--- src/rtl/sw_debounce_if.sv ---
// Switch debounce bundle: raw switches in, debounced levels and edge
// pulses out.
interface sw_debounce_if #(
  parameter int WIDTH = 8
);
  logic [WIDTH-1:0] sw;
  logic [WIDTH-1:0] sw_db;
  logic [WIDTH-1:0] rise;
  logic [WIDTH-1:0] fall;
  logic             any_chg;
  logic [7:0]       chg_cnt;

  modport master (
    output sw,
    input  sw_db,
    input  rise,
    input  fall,
    input  any_chg,
    input  chg_cnt
  );

  modport slave (
    input  sw,
    output sw_db,
    output rise,
    output fall,
    output any_chg,
    output chg_cnt
  );
endinterface

--- src/rtl/sw_debounce.sv ---
// Two-flop synchroniser plus per-bit stability counter for slide switches,
// with registered rise/fall pulses and a wrapping change counter.
module sw_debounce #(
  parameter int WIDTH   = 8,
  parameter int CNT_MAX = 100000,
  parameter int CNT_W   = 17
) (
  input logic          clk,
  input logic          rst,
  sw_debounce_if.slave bus
);

  localparam logic [CNT_W-1:0] LAST = CNT_W'(CNT_MAX - 1);

  logic [WIDTH-1:0] s1_q, s2_q;
  logic [WIDTH-1:0] db_q, db_d;
  logic [WIDTH-1:0] rise_q, rise_d;
  logic [WIDTH-1:0] fall_q, fall_d;
  logic             any_q, any_d;
  logic [7:0]       chg_q, chg_d;
  logic [CNT_W-1:0] cnt_q [WIDTH];
  logic [CNT_W-1:0] cnt_d [WIDTH];

  always_comb begin
    db_d   = db_q;
    rise_d = '0;
    fall_d = '0;
    for (int i = 0; i < WIDTH; i++) begin
      cnt_d[i] = '0;
      if (s2_q[i] != db_q[i]) begin
        if (cnt_q[i] == LAST) begin
          db_d[i]   = s2_q[i];
          rise_d[i] = s2_q[i];
          fall_d[i] = ~s2_q[i];
        end else begin
          cnt_d[i] = cnt_q[i] + 1'b1;
        end
      end
    end
    // One increment per cycle, however many bits flipped together
    any_d = |(rise_d | fall_d);
    chg_d = chg_q + {7'd0, any_d};
  end

  always_ff @(posedge clk) begin
    if (rst) begin
      s1_q   <= '0;
      s2_q   <= '0;
      db_q   <= '0;
      rise_q <= '0;
      fall_q <= '0;
      any_q  <= 1'b0;
      chg_q  <= '0;
      for (int i = 0; i < WIDTH; i++)
        cnt_q[i] <= '0;
    end else begin
      s1_q   <= bus.sw;
      s2_q   <= s1_q;
      db_q   <= db_d;
      rise_q <= rise_d;
      fall_q <= fall_d;
      any_q  <= any_d;
      chg_q  <= chg_d;
      for (int i = 0; i < WIDTH; i++)
        cnt_q[i] <= cnt_d[i];
    end
  end

  assign bus.sw_db   = db_q;
  assign bus.rise    = rise_q;
  assign bus.fall    = fall_q;
  assign bus.any_chg = any_q;
  assign bus.chg_cnt = chg_q;

endmodule
--- src/flat_wrapper.sv ---
// flat-port wrapper written by rule: the top's interface ports become plain ports
module sw_debounce_flat 
#(
  parameter int WIDTH   = 8,
  parameter int CNT_MAX = 100000,
  parameter int CNT_W   = 17
)
  (clk, rst, bus_sw, bus_sw_db, bus_rise, bus_fall, bus_any_chg, bus_chg_cnt);
  sw_debounce_if #(.WIDTH(WIDTH)) bus_i ();
  input logic clk;
  input logic rst;
  input wire logic [$bits(bus_i.sw)-1:0] bus_sw;
  output wire logic [$bits(bus_i.sw_db)-1:0] bus_sw_db;
  output wire logic [$bits(bus_i.rise)-1:0] bus_rise;
  output wire logic [$bits(bus_i.fall)-1:0] bus_fall;
  output wire logic [$bits(bus_i.any_chg)-1:0] bus_any_chg;
  output wire logic [$bits(bus_i.chg_cnt)-1:0] bus_chg_cnt;
  assign bus_i.sw = bus_sw;
  assign bus_sw_db = bus_i.sw_db;
  assign bus_rise = bus_i.rise;
  assign bus_fall = bus_i.fall;
  assign bus_any_chg = bus_i.any_chg;
  assign bus_chg_cnt = bus_i.chg_cnt;
  sw_debounce #(.WIDTH(WIDTH), .CNT_MAX(CNT_MAX), .CNT_W(CNT_W)) u_core (.clk(clk), .rst(rst), .bus(bus_i));
endmodule
--- config.mk ---
export PLATFORM = asap7
export DESIGN_NAME = sw_debounce_flat
export DESIGN_NICKNAME = d
export VERILOG_FILES = /design/src/rtl/sw_debounce_if.sv /design/src/rtl/sw_debounce.sv /design/src/flat_wrapper.sv
export SDC_FILE = /design/constraint.sdc
export NUM_CORES = 1
export LEC_CHECK = 0
export ABC_AREA = 0
export BUFFER_PORTS_ARGS = -buffer_cell BUFx2_ASAP7_75t_R
export CAP_MARGIN = 30
export CORE_AREA = 3 3 16.6 16.8
export CORNER = TC
export DETAILED_ROUTE_END_ITERATION = 8
export DIE_AREA = 0 0 19.6 19.8
export PLACE_DENSITY_LB_ADDON = 0.12
export SYNTH_ARGS = -nofsm -noshare
export SYNTH_HDL_FRONTEND = slang
export SYNTH_SLANG_ARGS = --single-unit
export TNS_END_PERCENT = 20
--- constraint.sdc ---
# times in ps, capacitances in fF
create_clock -name clk -period 500 [get_ports clk]
set_input_delay 150 -clock clk [delete_from_list [all_inputs] [get_ports clk]]
set_output_delay 150 -clock clk [all_outputs]
set_load 2 [all_outputs]
# == Yosys cells after proc, flatten, opt, wreduce, memory -nomap -nowiden ==
# Memories as Yosys holds them, arrays and structs flattened.
# Index checks and enable logic that the tools add are counted.
# word_totals
register_bits,49
ram_bits,136
inputBits,10
out_inout_bits,33
n_memories,1
# classes
addsub,9
eq_ne,16
mux,59
n_bitwise,17
n_reduce_logical,9
# memory_table
memory,depth,width,rd,rd_clocked_by_memory_dff,write_ports,line,source
u_core.cnt_q,8,17,8,0,8,sw_debounce.sv:21,logic [CNT_W-1:0] cnt_q [WIDTH];
# ops
operator,n
two-way mux 17 bit,24
"adder 17 x 1 -> 17 bit, second input constant",8
"equality test 17 bit, second input constant",8
two-way mux 1 bit,35
AND reduction 2 bit,8
adder 8 x 1 -> 8 bit,1
inequality test 1 bit,8
NOT 1 bit,8
bitwise OR 1 bit,8
bitwise OR 8 bit,1
OR reduction 8 bit,1

# == Longest topological paths before layout ==
# Gate-level depths: netlist (run 1).
# depth
word_depth,6
ltp_mapped,9
ltp_nobuf,7

# == Worst setup path before layout (run 1) ==
# Ideal clock, no wire load.
# synth_path
path_kind,flip-flop to flip-flop
from,mem u_core.cnt_q[4][0] (netlist: u_core.cnt_q[0][68])
to,mem u_core.cnt_q[4][16] (netlist: u_core.cnt_q[0][84])
arrival_ps,369.8
required_time_ps,482.7
slack_ps,112.8
stages_incl_launch_ff,8
n_path_buf,0
synth_period_minus_slack_ps,387.2
cell_sequence,DFFHQNx1 OR5x1 OR5x1 OR5x1 OR2x2 OR3x1 XOR2x2 AND2x2
# synth_rtl
element,line
"start, declared",sw_debounce.sv:21

==> metrics.txt, run 1 <==
share of the core filled with cells between 60 and 70%; standby leakage power roughly 110 nW; data arrival time of the critical path around 470 ps; Simple-Gate Fraction of Synth Area 35.3%; Routed wire per std cell roughly 1.8 µm; Root Buffer BUFx4_ASAP7_75t_R; ratio of final minimum period to clock period around four fifths; number of nets in the finished design 849; total of max-cap violations 0; overall die area a little under 400 µm²; P per Cell Area 6880 nW/µm²; GRT Resource Usage Total under 10%; worst min path class reg -> reg; number of buffer and inverter stages on the critical path 0; Iteration-0 DRC Markers between 100 and 150; cell depth of the worst min-delay path 1; netlist area before placement approximately 110 µm²; fraction of power spent switching nets 20.5%; main combinational cell family by area after synthesis simple AND/OR/NAND/NOR gates; clock slew at reported path FFs between 15 and 20 ps; number of buffers created by CTS 17; global-route congestion overflow total 0; result of the run finished, final reports clean; share of the synthesized area in compound gates (AO/OA/AOI/OAI) 5.45%; global-route wire length before repair 2.78 mm; maximum number of buffers from clock root to sink 2; Primary FF master, synth DFFHQNx1_ASAP7_75t_R; xor and xnor fraction of the mapped netlist area about 5.9%; clock tree from TritonCTS built; setup repair after global routing missed its margin no; share of cells above drive strength 1 about a quarter; chip height slightly below 20 µm; number of antenna diodes 0; cell-by-cell trace of the critical path OR5x1 -> OR5x1 -> OR5x1 -> OR2x2 -> OR3x1 -> XOR2x2 -> AND2x2; number of buffers inserted to repair setup after CTS 0; share of total power in sequential cells roughly 53%; clock skew around 8.5 ps; cell type of the slowest stage on the worst timing path OR5x1_ASAP7_75t_R; mean post-synth cell area approximately 0.14 µm²; Routability Congestion 0.517; detailed-routing iteration count for the pre-antenna-repair pass 4; peak fanout along the critical path 6; max-slew violation total from the final report 0; hold-fix buffer count after cts 0; kind of cell with the highest combined delay on the critical path simple AND/OR/NAND/NOR gates; number of synthesized register bits ~190; Yosys warnings 1; max_slew headroom about three fifths; count of cells along the worst register-to-register path 7; Area Overhead vs Synth 9.21%; total of endpoints with negative setup slack in the final report 0; hpwl dp around 1.2 mm; adder-cell share of the synthesized area 0%; Hold Fails Final Rpt 0; clk sink count about 190; post-route ant nets 0; critical path endpoint category register; final wirelength roughly 1.7 mm; relative contribution of the clock network to total power between 40% and 50%; Crit path depth 7; area inside the core boundary about 180 µm²; CP required 569 ps; number of distinct library cell variants in the gate-level netlist after synthesis 24; number of I/O pins 43; routed via count divided by cell count about 6.9; synthesized netlist net count 808; Starting Density between 60% and 70%; DRC 0; element type at the critical path start register; Least-Margin Pin Slew about 130 ps; pin count of the biggest net entering global routing 28; number of buffers inserted by port buffering 42; insertion delay to the later sink of the worst-skew pair just under 90 ps; placement row count 50; Final Critical Period 403 ps; Final TNS setup 0 ps; htree depth 4; highest clock rate 2.48 GHz; proportion of power drawn by combinational gates under 10%; overall via count from detail_route 6,532; number of cells upsized or downsized after cts 0; Largest stage delay, worst path slightly below 70 ps; via count of the first global-routing pass roughly 6.2k; Peak VDD IR 0.00267 V; Worst path most repeated cell OR5x1_ASAP7_75t_R; Synth async-reset ratio 0%; horizontal die dimension 19.6 µm; Seq/Total Area, Yosys between 40% and 50%; switching power between 0.15 and 0.2 mW; Gate Count Post-Synth around 800; type of the worst setup path reg -> reg; cell-internal power approximately 0.66 mW
final timing paths:
path                                     to  slack (ps)                            from
max          u_core.cnt_q[0][84]$_SDFF_PP0_          97  u_core.cnt_q[0][68]$_SDFF_PP0_
min               u_core.s2_q[3]$_SDFF_PP0_          45       u_core.s1_q[3]$_SDFF_PP0_
max reg2reg  u_core.cnt_q[0][84]$_SDFF_PP0_          97  u_core.cnt_q[0][68]$_SDFF_PP0_
min reg2reg       u_core.s2_q[3]$_SDFF_PP0_          45       u_core.s1_q[3]$_SDFF_PP0_
placed cells by master (no fill, tap or decap), types with 25 or more instances in the layout:
cell type / n
DFFHQNx1_ASAP7_75t_R: 185
AND3x1_ASAP7_75t_R: 103
NAND2x1_ASAP7_75t_R: 78
INVx1_ASAP7_75t_R: 76
AND2x2_ASAP7_75t_R: 47
OR3x1_ASAP7_75t_R: 46
BUFx2_ASAP7_75t_R: 43
AND4x1_ASAP7_75t_R: 40
OR2x2_ASAP7_75t_R: 37
OAI21x1_ASAP7_75t_R: 32
NOR2x1_ASAP7_75t_R: 28
XOR2x2_ASAP7_75t_R: 25
cells in the mapped netlist, drive strengths merged (10+ instances only):
cell,number,area (µm²)
DFFHQN,185,53.9
AND3,103,9.01
NAND2,78,6.82
INV,76,3.32
AND2,49,4.40
OR3,46,4.02
AND4,40,4.08
OR2,37,3.24
OAI21,32,3.73
NOR2,28,2.45
XOR2,25,4.01
BUF,23,1.71
OR5,19,2.22
XNOR2,15,2.48
OA211,11,1.28
OR4,10,1.02
metal layers:
| layer | wire length [µm] | vias to the layer above | global-route usage (%) |
|---|---|---|---|
| M6 | 0 | 0 | 0 |
| M4 | 105 | 33 | 2.12 |
| M3 | 848 | 196 | 10.8 |
| M1 | - | 2770 | - |
| M5 | 37 | 0 | 1.27 |
| M2 | 674 | 3533 | 11.4 |
| M7 | 0 | - | 0 |
kinds of logic (layout without fill, tap and decap cells):
| kind of cell | after synthesis | count (layout) |
|---|---|---|
| xor gates and xnor gates | 40 | 40 |
| and+or+nand+nor | 422 | 422 |
| buffers and inverters | 99 | 153 |
| DFF | 185 | 185 |
| AOI/OAI and AO/OA | 52 | 52 |
state kept, by name, summed over array words and instances, names as in the netlist:
register and flops:
u_core.bus.fall 8, u_core.bus.sw_db 8, u_core.s1_q 8, u_core.s2_q 8, u_core.bus.any_chg 1, u_core.bus.chg_cnt 8, u_core.cnt_q 136, u_core.bus.rise 8
metrics by stage:
step                      total power, mW  instance area, µm²  hold slack (ps)  setup slack (ps)  cells
after detailed placement            0.471                 115             49.1              97.4    920
final                               0.830                 121             44.6              96.7    952
after floorplan                     0.468                 111             48.9               113    798
after CTS                           0.834                 121             44.2              98.6    952
after global placement              0.470                 115             48.8               102    920
after global routing                0.848                 121             44.7              86.4    952
worst reg2reg max path: cells and delay by family (launching register included):
kind / cells / stage delay [ps]
XOR/XNOR: 1 / 35
flip-flops: 1 / 67
AND/OR/NAND/NOR: 6 / 286
final cells by class:
type                       count  area (µm²)
timing repair buffer          45        3.32
clock buffer                  26        5.10
sequential                   185        53.9
multi-input combinational    514        51.6
tap                          100        2.92
clock inverter                 6       0.539
fill                         890        62.3
inverter                      76        3.32
power by group through the flow:
stage / registers [mW] / clock network (mW) / logic (mW)
global placement: 0.458 / 0 / 0.0124
CTS: 0.443 / 0.378 / 0.0126
global route: 0.442 / 0.393 / 0.0132
detailed placement: 0.458 / 0 / 0.0126
floorplan: 0.458 / 0 / 0.0105
finish: 0.443 / 0.375 / 0.0125
No activity file was read; power rests on OpenSTA's default activity.
==> run 2, diff against run 1 <==
==> constraint.sdc (replaced) <==
# times in ps, capacitances in fF
create_clock -name clk -period 400 [get_ports clk]
set_input_delay 120 -clock clk [delete_from_list [all_inputs] [get_ports clk]]
set_output_delay 120 -clock clk [all_outputs]
set_load 2 [all_outputs]
==> metrics.txt, run 2 (synthesized netlist as in run 1, its figures left out) <==
Root Buffer BUFx4_ASAP7_75t_R; clock skew 5.99 ps (-2.50 ps); horizontal die dimension 19.6 µm (unchanged); Iteration-0 DRC Markers 133 (-0.75%); total of max-cap violations 0 (unchanged); Final Critical Period 375 ps (-28.8 ps); CP required 470 ps (-99 ps); worst min path class reg -> reg; via count of the first global-routing pass 6,407 (+3.1%); P per Cell Area 8400 nW/µm² (+22%); DRC 0 (unchanged); final wirelength 1.71 mm (+2.4%); Largest stage delay, worst path 64 ps (-3 ps); global-route wire length before repair 2.82 mm (+1.7%); critical path endpoint category register; Routability Congestion 0.536 (+3.6%); number of buffers created by CTS 17 (unchanged); number of antenna diodes 0 (unchanged); number of buffers inserted by port buffering 42 (unchanged); overall via count from detail_route 6,612 (+1.2%); register with the most flip-flops u_core.cnt_q; peak fanout along the critical path 5 (-1); count of placed standard cells including taps 935 (+1.6%); flip-flop count of the largest register after layout 136 (unchanged); htree depth 4 (unchanged); clock slew at reported path FFs 17 ps (about the same); maximum number of buffers from clock root to sink 2 (unchanged); overall die area 388 µm² (unchanged); total of endpoints with negative setup slack in the final report 0 (unchanged); standby leakage power 113 nW (+2.4%); Starting Density 60.4% (unchanged); cell-by-cell trace of the critical path OR5x1 -> OR5x1 -> OR4x1 -> OR3x1 -> OR3x1 -> XNOR2x1 -> AND2x4; Routed wire per std cell 1.77 µm (+1.0%); pin count of the biggest net entering global routing 28 (unchanged); global-route congestion overflow total 0 (unchanged); Hold Fails Final Rpt 0 (unchanged); GRT Resource Usage Total 5.36% (+0.076 points); post-route ant nets 0 (unchanged); max-slew violation total from the final report 0 (unchanged); insertion delay to the later sink of the worst-skew pair 84 ps (-3 ps); chip height 19.8 µm (unchanged); max_slew headroom 61.3% (+2.1 points); number of I/O pins 43 (unchanged); post-route non-filler standard cell count 965 (+1.4%); area inside the core boundary 183 µm² (unchanged); element type at the critical path start register; Least-Margin Pin Slew 124 ps (-6.66 ps); number of cells upsized or downsized after cts 0 (unchanged); worst hold margin 43.9 ps (-0.768 ps); Area Overhead vs Synth 10.1%; placement row count 50 (unchanged); clk sink count 185 (unchanged); commonest non-fill, non-tap cell in the layout DFFHQNx1_ASAP7_75t_R; ratio of final minimum period to clock period 93.6% (+13 points); setup repair after global routing missed its margin no; type of the worst setup path reg -> reg; detailed-routing iteration count for the pre-antenna-repair pass 2 (-2); clock tree from TritonCTS built; routed via count divided by cell count 6.85 (-0.14%); Peak VDD IR 0.00318 V (+19%); result of the run finished, final reports clean; data arrival time of the critical path 444 ps (-28 ps); share of cells above drive strength 1 26.0% (+1.1 points); hold-fix buffer count after cts 0 (unchanged); Final TNS setup 0 ps (unchanged); highest clock rate 2.67 GHz (+7.7%); cell type of the slowest stage on the worst timing path DFFHQNx1_ASAP7_75t_R; number of nets in the finished design 864 (+1.8%); hpwl dp 1.30 mm (+5.0%); number of buffers inserted to repair setup after CTS 0 (unchanged); commonest non-fill, non-tap cells in the layout DFFHQNx1_ASAP7_75t_R (185), AND3x1_ASAP7_75t_R (103), NAND2x1_ASAP7_75t_R (78)
[run 2: cell types whose count changed in the layout (fill, tap and decap cells not counted)]
cell	before	now
BUFx3_ASAP7_75t_R	3	18
BUFx4f_ASAP7_75t_R	5	3
BUFx2_ASAP7_75t_R	43	46
INVx3_ASAP7_75t_R	3	1
INVx6_ASAP7_75t_R	1	0
[run 2: final timing paths]
kind | from | to | slack, ps | cells past startpoint
setup reg to reg | u_core.cnt_q[0][18]$_SDFF_PP0_ | u_core.cnt_q[0][33]$_SDFF_PP0_ | 25 | 7
hold reg to reg | u_core.s1_q[6]$_SDFF_PP0_ | u_core.s2_q[6]$_SDFF_PP0_ | 44 | 1
hold / removal | u_core.s1_q[6]$_SDFF_PP0_ | u_core.s2_q[6]$_SDFF_PP0_ | 44 | 1
setup / recovery | u_core.cnt_q[0][18]$_SDFF_PP0_ | u_core.cnt_q[0][33]$_SDFF_PP0_ | 25 | 7
[run 2: worst max-delay path: cells and delay by family, from the launching register on]
family | cells | cell delay, ps
xor+xnor | 1 | 16
flops | 1 | 64
simple gates | 6 | 279
[run 2: layout make-up]
| class | count | area, µm² |
|---|---|---|
| Tap cell | 100 | 2.92 |
| Timing Repair Buffer | 60 | 4.64 |
| Multi-Input combinational cell | 514 | 51.6 |
| Fill cell | 891 | 61.2 |
| Sequential cell | 185 | 53.9 |
| Clock inverter | 3 | 0.277 |
| Clock buffer | 27 | 5.09 |
| Inverter | 76 | 3.32 |
[run 2: stage by stage]
step	total power [mW]	utilization [%]	setup slack [ps]	cell area [µm²]
6_report	1.02	66.5	25.5	122
2_1_floorplan	0.585	-	12.8	111
3_5_place_dp	0.589	63.6	27.7	116
4_1_cts	1.03	66.5	27.0	122
5_1_grt	1.04	66.5	15.1	122
3_3_place_gp	0.589	63.6	34.5	116
[run 2: layer usage]
layer / track usage (%) / wire length (µm) / part of all wire, %
M7: 0 / 0 / 0
M6: 0 / 0 / 0
M5: 1.32 / 36 / 2.1
M4: 2.03 / 114 / 6.7
M3: 11.4 / 878 / 51
M2: 11.1 / 676 / 40
[run 2: power breakdown]
part / switching (mW) / internal (mW) / leakage [nW] / total [mW]
clock network: 0.191 / 0.262 / 7.78 / 0.453
registers: 0.00277 / 0.551 / 40.6 / 0.554
logic: 0.00954 / 0.00672 / 64.8 / 0.0163
